===== config.mk =====
export PLATFORM = asap7
export DESIGN_NAME = alu_exec_ctrl
export DESIGN_NICKNAME = d
export VERILOG_FILES = /design/src/rtl/alu_exec_ctrl_pkg.sv /design/src/rtl/alu_exec_ctrl_regfile.sv /design/src/rtl/alu_exec_ctrl.sv
export SDC_FILE = /design/constraint.sdc
export NUM_CORES = 1
export LEC_CHECK = 0
export BUFFER_PORTS_ARGS = -buffer_cell BUFx2_ASAP7_75t_R
export CELL_PAD_IN_SITES_DETAIL_PLACEMENT = 1
export CELL_PAD_IN_SITES_GLOBAL_PLACEMENT = 1
export CORE_ASPECT_RATIO = 0.8
export CORE_MARGIN = 1.5
export CORE_UTILIZATION = 50
export CORNER = WC
export CTS_CLUSTER_SIZE = 10
export DETAILED_ROUTE_END_ITERATION = 8
export PLACE_DENSITY_LB_ADDON = 0.1
export SLEW_MARGIN = 20
export SYNTH_ARGS = -nofsm -noshare
export SYNTH_HDL_FRONTEND = slang
export SYNTH_HIERARCHICAL = 1
export SYNTH_MINIMUM_KEEP_SIZE = 0
export SYNTH_SLANG_ARGS = --single-unit

===== constraint.sdc =====
# times in ps, capacitances in fF
create_clock -name clk_i -period 700 [get_ports clk_i]
set_input_delay 105 -clock clk_i [delete_from_list [all_inputs] [get_ports clk_i]]
set_output_delay 105 -clock clk_i [all_outputs]
set_load 10 [all_outputs]

===== src/rtl/alu_exec_ctrl_pkg.sv =====
// Shared definitions for the execute-stage controller: ALU opcode
// encodings, controller state encodings and the legal-opcode check.
package alu_exec_ctrl_pkg;

  localparam logic [3:0] OP_ADD = 4'd0;
  localparam logic [3:0] OP_SUB = 4'd1;
  localparam logic [3:0] OP_MUL = 4'd2;
  localparam logic [3:0] OP_AND = 4'd3;
  localparam logic [3:0] OP_OR  = 4'd4;
  localparam logic [3:0] OP_XOR = 4'd5;
  localparam logic [3:0] OP_NOT = 4'd6;
  localparam logic [3:0] OP_EQ  = 4'd7;
  localparam logic [3:0] OP_NEQ = 4'd8;
  localparam logic [3:0] OP_LT  = 4'd9;
  localparam logic [3:0] OP_LTE = 4'd10;
  localparam logic [3:0] OP_GT  = 4'd11;
  localparam logic [3:0] OP_GTE = 4'd12;

  localparam logic [1:0] ST_IDLE = 2'd0;
  localparam logic [1:0] ST_EXEC = 2'd1;
  localparam logic [1:0] ST_RESP = 2'd2;

  // Listed explicitly so a future opcode added to the ALU does not
  // silently become legal here.
  function automatic logic op_legal(input logic [3:0] op);
    return op inside {OP_ADD, OP_SUB, OP_MUL, OP_AND, OP_OR, OP_XOR, OP_NOT,
                      OP_EQ, OP_NEQ, OP_LT, OP_LTE, OP_GT, OP_GTE};
  endfunction

endpackage


===== src/rtl/alu_exec_ctrl_regfile.sv =====
// General register file: two async operand read ports, an async debug
// read port and two write ports. Port 0 (writeback) wins an address tie.
module alu_regfile
  import alu_exec_ctrl_pkg::*;
#(
  parameter int NREGS = 8,
  parameter int AW    = 3
) (
  input  logic          clk_i,
  input  logic          rst_ni,
  input  logic [AW-1:0] raddr0_i,
  output logic [31:0]   rdata0_o,
  input  logic [AW-1:0] raddr1_i,
  output logic [31:0]   rdata1_o,
  input  logic [AW-1:0] dbg_addr_i,
  output logic [31:0]   dbg_data_o,
  input  logic          we0_i,
  input  logic [AW-1:0] waddr0_i,
  input  logic [31:0]   wdata0_i,
  input  logic          we1_i,
  input  logic [AW-1:0] waddr1_i,
  input  logic [31:0]   wdata1_i
);

  logic [31:0] mem_q [NREGS];

  assign rdata0_o   = mem_q[raddr0_i];
  assign rdata1_o   = mem_q[raddr1_i];
  assign dbg_data_o = mem_q[dbg_addr_i];

  // Per-entry write with port 0 taking priority on a same-address collision
  always_ff @(posedge clk_i or negedge rst_ni) begin
    if (!rst_ni) begin
      for (int i = 0; i < NREGS; i++) mem_q[i] <= '0;
    end else begin
      for (int i = 0; i < NREGS; i++) begin
        if (we0_i && (waddr0_i == AW'(i)))      mem_q[i] <= wdata0_i;
        else if (we1_i && (waddr1_i == AW'(i))) mem_q[i] <= wdata1_i;
      end
    end
  end

endmodule


===== src/rtl/alu_exec_ctrl.sv =====
// Execute-stage controller in front of the combinational ALU.
//   state   | meaning
//   IDLE    | ready for a command; operands loaded from regfile on accept
//   EXEC    | ALU settling on registered operands; result captured at edge
//   RESP    | response held until consumed; first cycle writes back
module alu_exec_ctrl
  import alu_exec_ctrl_pkg::*;
#(
  parameter int NREGS = 8,
  parameter int AW    = 3
) (
  input  logic          clk_i,
  input  logic          rst_ni,
  input  logic          cmd_valid_i,
  output logic          cmd_ready_o,
  input  logic [3:0]    cmd_op_i,
  input  logic [AW-1:0] cmd_rd_i,
  input  logic [AW-1:0] cmd_rs1_i,
  input  logic [AW-1:0] cmd_rs2_i,
  input  logic          ld_en_i,
  input  logic [AW-1:0] ld_addr_i,
  input  logic [31:0]   ld_data_i,
  input  logic [AW-1:0] dbg_addr_i,
  output logic [31:0]   dbg_data_o,
  output logic [31:0]   alu_a_o,
  output logic [31:0]   alu_b_o,
  output logic [3:0]    alu_sel_o,
  input  logic [31:0]   alu_out_i,
  input  logic          alu_over_i,
  input  logic          alu_under_i,
  output logic          rsp_valid_o,
  input  logic          rsp_ready_i,
  output logic [31:0]   rsp_data_o,
  output logic          rsp_over_o,
  output logic          rsp_under_o,
  output logic          rsp_illegal_o,
  output logic          sticky_over_o,
  output logic          sticky_under_o,
  input  logic          clr_sticky_i
);

  logic [1:0]    state_q, state_d;
  logic [AW-1:0] rd_q;
  logic [31:0]   alu_a_q, alu_b_q;
  logic [3:0]    alu_sel_q;
  logic [31:0]   rsp_data_q;
  logic          rsp_over_q, rsp_under_q, rsp_illegal_q;
  logic          wb_pending_q;
  logic          sticky_over_q, sticky_under_q;
  logic [31:0]   rs1_data, rs2_data;
  logic          wb_en, exec_illegal;

  assign cmd_ready_o    = (state_q == ST_IDLE);
  assign rsp_valid_o    = (state_q == ST_RESP);
  assign alu_a_o        = alu_a_q;
  assign alu_b_o        = alu_b_q;
  assign alu_sel_o      = alu_sel_q;
  assign rsp_data_o     = rsp_data_q;
  assign rsp_over_o     = rsp_over_q;
  assign rsp_under_o    = rsp_under_q;
  assign rsp_illegal_o  = rsp_illegal_q;
  assign sticky_over_o  = sticky_over_q;
  assign sticky_under_o = sticky_under_q;

  // wb_pending_q is high only in the first RESP cycle, so writeback happens once
  assign wb_en        = wb_pending_q & ~rsp_illegal_q;
  assign exec_illegal = ~op_legal(alu_sel_q);

  alu_regfile #(.NREGS(NREGS), .AW(AW)) u_regfile (
    .clk_i      (clk_i),
    .rst_ni     (rst_ni),
    .raddr0_i   (cmd_rs1_i),
    .rdata0_o   (rs1_data),
    .raddr1_i   (cmd_rs2_i),
    .rdata1_o   (rs2_data),
    .dbg_addr_i (dbg_addr_i),
    .dbg_data_o (dbg_data_o),
    .we0_i      (wb_en),
    .waddr0_i   (rd_q),
    .wdata0_i   (rsp_data_q),
    .we1_i      (ld_en_i),
    .waddr1_i   (ld_addr_i),
    .wdata1_i   (ld_data_i)
  );

  // Next-state logic: one operation in flight at a time
  always_comb begin
    state_d = state_q;
    case (state_q)
      ST_IDLE: if (cmd_valid_i) state_d = ST_EXEC;
      ST_EXEC: state_d = ST_RESP;
      ST_RESP: if (rsp_ready_i) state_d = ST_IDLE;
      default: state_d = ST_IDLE;
    endcase
  end

  // State, operand launch and result capture
  always_ff @(posedge clk_i or negedge rst_ni) begin
    if (!rst_ni) begin
      state_q       <= ST_IDLE;
      rd_q          <= '0;
      alu_a_q       <= '0;
      alu_b_q       <= '0;
      alu_sel_q     <= '0;
      rsp_data_q    <= '0;
      rsp_over_q    <= 1'b0;
      rsp_under_q   <= 1'b0;
      rsp_illegal_q <= 1'b0;
      wb_pending_q  <= 1'b0;
    end else begin
      state_q      <= state_d;
      wb_pending_q <= 1'b0;
      if (state_q == ST_IDLE && cmd_valid_i) begin
        rd_q      <= cmd_rd_i;
        alu_a_q   <= rs1_data;
        alu_b_q   <= rs2_data;
        alu_sel_q <= cmd_op_i;
      end
      if (state_q == ST_EXEC) begin
        wb_pending_q  <= 1'b1;
        rsp_illegal_q <= exec_illegal;
        rsp_data_q    <= exec_illegal ? '0 : alu_out_i;
        rsp_over_q    <= alu_over_i & ~exec_illegal;
        rsp_under_q   <= alu_under_i & ~exec_illegal;
      end
    end
  end

  // Sticky flags: a set in the RESP entry cycle overrides a concurrent clear
  always_ff @(posedge clk_i or negedge rst_ni) begin
    if (!rst_ni) begin
      sticky_over_q  <= 1'b0;
      sticky_under_q <= 1'b0;
    end else begin
      sticky_over_q  <= (sticky_over_q & ~clr_sticky_i) | (wb_pending_q & rsp_over_q);
      sticky_under_q <= (sticky_under_q & ~clr_sticky_i) | (wb_pending_q & rsp_under_q);
    end
  end

endmodule


==> run metrics, run 1 <==
clock slew at reported path FFs 18 ps; Slew Viols, Final 0; Post-CTS Setup Inserts 0; post-cts sizing count 0; worst vdd ir 3.73 mV; CP Class in -> out; #FFs+latches synth 367; Worst slew margin 0.196; number of remaining DRC errors 0; Power per Cell Area 7650 nW/um2; ys flop type DFFASRHQNx1; Final Non-Filler Cells 3,810; WP data required 595 ps; crit share post-route 0.930; Placed Cells 3,719; Worst EP arrival 546 ps; Leak Pwr 4080 nW; Syn Inst Count 3,132; Post-Syn Area 399 um2; setup slack after layout 48.8 ps; endpoints failing hold 0; ANT nets after route 0; Routed WL 14.0 mm; gr ovfl total 0; Worst path slowest cell INVx2; vias 35.7k; Initial Util 0.504; CP max stage delay 120 ps; CTS buffer count 42; Hold WC Path Type in -> reg; Total Routing Usage GR 0.165; Util after Layout 0.554; clock skew 13.0 ps; Max Cap Viol 0; Synth cell types 31; share of post-route cells with drive strength above 1 0.332; CP top delay family buffers and inverters; Power Total 0.00336 W; CTS sink cnt 367; P&R area growth vs syn 9.85%; vias in the first global route 31.1k; clock root buffer BUFx8; maximum clock rate 1540 MHz; final net count 3,666; Mean Syn Cell Area 0.127 um2; overall die height 28.3 um; Filler Cell Count 5,759; Core ar. 792 um2; crit path capture type output pin; Port Buf Inserts 229; pin count of the biggest net entering global routing 94; ys async rst share 1.00; Crit Path Max Fanout 41; RSZ-0062 raised after global routing false; post-synthesis sequential area ratio 0.349; DP HPWL 9.24 mm; status finished, final reports clean; I/O pins 230; Die Area 978 um2; CTS tree done; most frequent cells in the layout DFFASRHQNx1 (367), TIEHIx1 (367), NAND2x1 (358); worst path buffer plus inverter count 3; Final Wtd Congestion 0.609; CP Cell Sequence BUFx6f -> INVx2 -> OA211x2 -> OR3x1 -> OA21x2 -> BUFx2; slew at the pin with the worst max-slew slack 257 ps; Fin Setup TNS 0 ps; worst skew pair latency 139 ps; Yosys warning total 33; min Tclk post-route 651 ps; ANT cells 0; clk buf depth 3; first-pass GRT wire length 19.9 mm; Die X 34.6 um; Core Rows 93; DR iter-0 viols 1,469; Via density 9.36; post-place setup slack 81.6 ps; H-Tree Depth 2; DRT Pass-1 Iters 5; average wire per standard cell 3.68 um; setup violators final 0; startpoint types primary input; cts hold-fix bufs 37
## synth_stat cells (5+ instances only)
library cell / count / area share
NAND2x1: 358 / 0.078
OR3x1: 99 / 0.022
NOR2x1: 133 / 0.029
AND2x2: 75 / 0.016
AND4x1: 131 / 0.034
AO22x1: 5 / 0.0016
AOI21x1: 130 / 0.038
BUFx6f: 24 / 0.0088
BUFx4f: 7 / 0.0020
AO221x1: 128 / 0.047
AO21x1: 292 / 0.064
OR5x1: 64 / 0.019
BUFx12f: 12 / 0.0079
OA211x2: 353 / 0.10
BUFx3: 41 / 0.0090
BUFx2: 258 / 0.047
DFFASRHQNx1: 367 / 0.35
INVx1: 313 / 0.034
AO22x2: 29 / 0.011
OA21x2: 289 / 0.074
## sequential cells by signal (all words and copies together), names as in the netlist, 2 cells and up
name	cells
rsp_data_o	32
alu_a_o	32
state_q	2
alu_b_o	32
alu_sel_o	4
u_regfile/mem_q	256
rd_q	3
## layout make-up
cell class / instances / area [um2] / area share
tie: 367 / 16.1 / 0.0366
timing repair buffer: 376 / 32.4 / 0.0738
clock buffer: 46 / 13.9 / 0.0317
sequential: 367 / 139 / 0.317
inverter: 319 / 14.3 / 0.0326
tap: 233 / 6.79 / 0.0155
multi-input combinational: 2102 / 216 / 0.492
## layer usage
layer	global-route usage	wire length, um	up-vias
M1	-	-	11700
M2	0.398	4730	19900
M3	0.325	6500	3576
M4	0.0561	2330	416
M5	0.0314	429	16
M6	0	11	4
M7	0	0	-
## where the power goes
group,leakage (nW),total (W),switching [W],internal (W)
clock,304,0.000532,0.000203,0.000328
sequential,870,0.00107,0.000223,0.000841
combinational,2910,0.00176,0.00101,0.000747
## tightest hold or removal path, delay by kind of cell
kind	cells	cell delay [ps]
buf+inv	2	50
compound gates	1	28
## path summary, 6_finish.rpt
path | endpoint | cells after the start | from | slack, ps
setup / recovery | dbg_data_o[4] | 6 | dbg_addr_i[1] | 49
hold / removal | rsp_data_o[13] | 3 | alu_out_i[13] | 21
setup reg to reg | u_regfile/mem_q[102] | 5 | wb_pending_q | 102
hold reg to reg | sticky_over_o | 1 | rsp_over_o | 82
max in group asynchronous | u_regfile/mem_q[32] | 4 | rst_ni | 442
min in group asynchronous | rsp_data_o[14] | 3 | rst_ni | 24
## kinds of logic after synthesis
| kind of cell | Yosys count | share of synthesized area |
|---|---|---|
| AO/OA/AOI/OAI | 1229 | 0.339 |
| buffers and inverters | 661 | 0.110 |
| flip-flops | 367 | 0.349 |
| other | 2 | 0.000219 |
| AND/OR/NAND/NOR | 873 | 0.202 |
## stage by stage
step,cell area (um2),hold WS (ps)
floorplan,415,76.8
global placement,418,81.4
detailed placement,420,83.9
CTS,436,0.00562
global route,438,12.9
finish,438,20.8
Power figures use the tool's default switching activity.
==> run 2: changes to the inputs <==
==> constraint.sdc (replaced) <==
# times in ps, capacitances in fF
create_clock -name clk_i -period 790 [get_ports clk_i]
set_input_delay 118.5 -clock clk_i [delete_from_list [all_inputs] [get_ports clk_i]]
set_output_delay 118.5 -clock clk_i [all_outputs]
set_load 10 [all_outputs]
==> run 2 against run 1 <==
Net effect:
- die area stayed put
- global-route usage is 0.25 points lower
- clock power is 11% lower
- non-clock buffer count is 50 lower
- critical path depth stayed put
- worst setup slack better by 7.9 ps
- register-to-register slack better by 66 ps
- via count is 1.2% lower
==> run metrics, run 2 (synthesis gave the netlist of run 1 again) <==
DP HPWL 9.21 mm; endpoints failing hold 0; Worst R2R Start wb_pending_q; Power per Cell Area 6850 nW/um2; Core ar. 792 um2; Internal 0.00170 W; CTS sink cnt 367; Core Rows 93; clock skew 12.9 ps; clk buf depth 3; DR iter-0 viols 1,246; setup violators final 0; Worst EP arrival 615 ps; overall die height 28.3 um; Top reg by flops u_regfile/mem_q; ANT cells 0; CP Cell Sequence BUFx6f -> INVx2 -> OA211x2 -> OR3x1 -> OA21x2 -> BUFx2; WP data required 672 ps; M4 WL 2.35 mm; Clock Power Share 0.158; CP max stage delay 145 ps; CTS buffer count 42; Via density 9.37; FF-to-FF setup slack 168 ps; Hold WC Path Type in -> reg; H-Tree Depth 2; average wire per standard cell 3.67 um; clock slew at reported path FFs 16 ps; DRT Pass-1 Iters 4; Critical Path Source dbg_addr_i[1]; crit path capture type output pin; reg2reg end u_regfile/mem_q[42]; Comb pwr share 0.525; CTS tree done; maximum clock rate 1360 MHz; clock root buffer BUFx8; Worst slew margin 0.186; Routed WL 13.8 mm; slew at the pin with the worst max-slew slack 260 ps; status finished, final reports clean; crit share post-route 0.928; vias 35.2k; Post-CTS Setup Inserts 0; Fin Setup TNS 0 ps; startpoint types primary input; ANT nets after route 0; post-cts sizing count 0; M3 WL post-DR 6.35 mm; most frequent cells in the layout DFFASRHQNx1 (367), TIEHIx1 (367), NAND2x1 (358); Total Routing Usage GR 0.163; cts hold-fix bufs 2; share of post-route cells with drive strength above 1 0.322; Sw Pwr 0.00127 W; CP endpoint dbg_data_o[2]; Power Total 0.00298 W; Die X 34.6 um; Initial Util 0.504; Slew Viols, Final 0; final net count 3,616; Worst path slowest cell INVx2; vias in the first global route 30.8k; Final Wtd Congestion 0.609; RSZ-0062 raised after global routing false; reg2reg path depth 5; pin count of the biggest net entering global routing 74; Port Buf Inserts 229; gr ovfl total 0; number of remaining DRC errors 0; min Tclk post-route 733 ps; P&R area growth vs syn 8.84%; Seq pwr share 0.316; Sw Ratio 0.427; Crit Path Max Fanout 46; worst skew pair latency 138 ps; Leak Pwr 4030 nW; M2 WL 4.70 mm; I/O pins 230; CP Class in -> out; worst vdd ir 2.99 mV; max reg flops 256; Max Cap Viol 0; Die Area 978 um2; first-pass GRT wire length 19.7 mm
==> run 2: changes by cell type in the layout (fill, tap and decap cells not counted), sizes merged <==
cell and change:
BUF -50
==> run 2: through the flow <==
step	instance area (um2)	util	std cells	worst slack (ps)	hold WS [ps]
after floorplan	415	-	3497	279	78.0
after global placement	417	0.526	3695	114	81.3
after detailed placement	418	0.528	3702	110	82.1
after CTS	432	0.546	3750	110	2.94
after global routing	434	0.549	3760	51.0	0.0438
final	434	0.549	3760	56.7	10.3
==> run 2: how the worst min path moves through the flow <==
stage	start	endpoint	slack, ps	depth (start not counted)
5_1_grt	alu_out_i[29]	rsp_data_o[29]	0.04	2
2_1_floorplan	rsp_over_o	sticky_over_o	78	1
3_5_place_dp	rsp_under_o	sticky_under_o	82	1
6_report	alu_out_i[9]	rsp_data_o[9]	10	2
3_3_place_gp	rsp_under_o	sticky_under_o	81	1
4_1_cts	alu_out_i[9]	rsp_data_o[9]	3	2
==> run 2: layer usage <==
layer	global-route usage	share of wire	vias to the layer above
M1	-	-	11600
M7	0	0	-
M2	0.395	0.34	19600
M5	0.0277	0.028	4
M3	0.318	0.46	3618
M6	0	0	0
M4	0.0573	0.17	362
==> run 2: final cells by class <==
class | instances | area [um2]
Inverter | 319 | 14.3
Fill cell | 5672 | 358
Multi-Input combinational cell | 2102 | 216
Timing Repair Buffer | 326 | 28.3
Tap cell | 233 | 6.79
Tie cell | 367 | 16.1
Sequential cell | 367 | 139
Clock buffer | 46 | 13.9
==> run 2: critical path, delay by kind of cell <==
kind                   cells  cell delay, ps
buffers and inverters      3             237
and+or+nand+nor            1              46
AOI/OAI and AO/OA          2             141
==> run 2: power by group through the flow <==
| stage | Sequential, W | Combinational [W] | Clock (W) |
|---|---|---|---|
| after CTS | 0.000937 | 0.00154 | 0.000471 |
| after global placement | 0.000938 | 0.00151 | 0 |
| after detailed placement | 0.000944 | 0.00153 | 0 |
| after floorplan | 0.000909 | 0.00130 | 0 |
| after global routing | 0.000951 | 0.00162 | 0.000487 |
| final | 0.000941 | 0.00156 | 0.000471 |
==> run 3: changes to the inputs <==
--- a/config.mk
+++ b/config.mk
@@ -14,6 +14,7 @@
 export CORNER = WC
 export CTS_CLUSTER_SIZE = 10
 export DETAILED_ROUTE_END_ITERATION = 8
+export MAX_ROUTING_LAYER = M5
 export PLACE_DENSITY_LB_ADDON = 0.1
 export SLEW_MARGIN = 20
 export SYNTH_ARGS = -nofsm -noshare
==> run 3 against run 2 <==
Net effect:
- clock power decreased by 2%
- via count decreased by 0.18%
- cell area decreased by 0.45%
- global-route usage increased by 5.0 points
- worst setup slack improved by 1.8 ps
- first-iteration DRC count increased by 5.7%
- register-to-register slack got worse by 4 ps
- hold slack got worse by 1.2 ps
- combinational power about the same
- sequential share of layout area increased by 0.14 points
- routed wire length increased by 0.60%
- largest cell class unchanged
==> run metrics, run 3 (synthesis gave the netlist of run 1 again) <==
I/O pins 230; WHS Endpoint rsp_data_o[25]; clock slew at reported path FFs 18 ps; Initial Util 0.504; Routed WL 13.9 mm; DRT Pass-1 Iters 6; ANT nets after route 0; clock skew 13.3 ps; startpoint types primary input; Via density 9.36; M3 WL post-DR 6.48 mm; CP Class in -> out; most frequent cells in the layout DFFASRHQNx1 (367), TIEHIx1 (367), NAND2x1 (358); Post-CTS Setup Inserts 0; average wire per standard cell 3.70 um; endpoints failing hold 0; WP depth 6; Core ar. 792 um2; Top reg by flops u_regfile/mem_q; crit share post-route 0.926; Worst slew margin 0.175; Total Routing Usage GR 0.213; setup violators final 0; Max Cap Viol 0; Multi-input gate area 216 um2; worst vdd ir 3.38 mV; Worst R2R Start rsp_illegal_o; H-Tree Depth 2; CP max stage delay 142 ps; Crit Path Max Fanout 52; WP data required 672 ps; CP top delay family buffers and inverters; ANT cells 0; Power per Cell Area 6840 nW/um2; Worst Hold Depth 2; first-pass GRT wire length 19.7 mm; cts hold-fix bufs 2; Core Rows 93; worst skew pair latency 138 ps; Worst path slowest cell INVx2; post-cts sizing count 0; CTS buffer count 42; Port Buf Inserts 229; CTS tree done; DP HPWL 9.20 mm; min Tclk post-route 732 ps; DR iter-0 viols 1,317; Die X 34.6 um; post-route cell area 432 um2; Fin Setup TNS 0 ps; share of post-route cells with drive strength above 1 0.321; M4 WL 2.24 mm; reg2reg end u_regfile/mem_q[142]; clk buf depth 3; CP Cell Sequence BUFx6f -> INVx2 -> OA211x2 -> OR3x1 -> OA21x2 -> BUFx2; CTS sink cnt 367; Placed Area 418 um2; max reg flops 256; M2 WL 4.85 mm; P&R area growth vs syn 8.35%; Slew Viols, Final 0; Hold WC Path Type in -> reg; Power Total 0.00296 W; RSZ-0062 raised after global routing false; Worst EP arrival 613 ps; maximum clock rate 1370 MHz; final net count 3,611; worst path buffer plus inverter count 3; worst hold start alu_out_i[25]; uppermost layer routed M5; overall die height 28.3 um; number of remaining DRC errors 0; Leak Pwr 3980 nW; pin count of the biggest net entering global routing 73; slew at the pin with the worst max-slew slack 264 ps; Storage cell area 139 um2; Filler Cell Count 5,678; status finished, final reports clean; gr ovfl total 0; vias in the first global route 30.5k; FF-to-FF setup slack 164 ps; Final Wtd Congestion 0.683; Die Area 978 um2; reg2reg path depth 8; clock root buffer BUFx8; crit path capture type output pin; vias 35.2k
[run 3: cell count changes in the layout (fill, tap and decap cells not counted), sizes merged]
| cell | delta |
|---|---|
| BUF | -7 |
| INV | +1 |
[run 3: power by group]
| group | total, W | switching, W | internal [W] |
|---|---|---|---|
| clock | 0.000460 | 0.000181 | 0.000279 |
| sequential | 0.000941 | 0.000195 | 0.000746 |
| combinational | 0.00156 | 0.000897 | 0.000658 |
[run 3: layer usage]
| metal | GRT usage | vias to the layer above |
|---|---|---|
| M1 | - | 11600 |
| M2 | 0.406 | 19800 |
| M3 | 0.324 | 3499 |
| M4 | 0.0459 | 316 |
| M5 | 0.0229 | 0 |
| M6 | - | 0 |
| M7 | - | - |
[run 3: area by class of cell]
class                           count  share of cell area
Timing Repair Buffer              321              0.0622
Clock inverter                      1            0.000337
Multi-Input combinational cell   2102               0.499
Clock buffer                       44              0.0307
Tap cell                          233              0.0157
Tie cell                          367              0.0371
Sequential cell                   367               0.322
Inverter                          319              0.0330
[run 3: how the worst max path moves through the flow]
| stage | start | endpoint |
|---|---|---|
| finish | dbg_addr_i[1] | dbg_data_o[4] |
| global route | dbg_addr_i[1] | dbg_data_o[2] |
| CTS | dbg_addr_i[1] | dbg_data_o[4] |
| detailed placement | dbg_addr_i[1] | dbg_data_o[4] |
| global placement | dbg_addr_i[1] | dbg_data_o[2] |
| floorplan | dbg_addr_i[1] | dbg_data_o[10] |
[run 3: per-stage QoR]
step / cells / hold slack (ps) / util / worst slack [ps]
5_1_grt: 3754 / 0.344 / 0.546 / 51.8
4_1_cts: 3750 / 1.57 / 0.545 / 90.2
3_3_place_gp: 3698 / 81.3 / 0.527 / 95.0
2_1_floorplan: 3497 / 78.0 / - / 279
6_report: 3754 / 9.10 / 0.546 / 58.4
3_5_place_dp: 3703 / 83.5 / 0.528 / 90.3
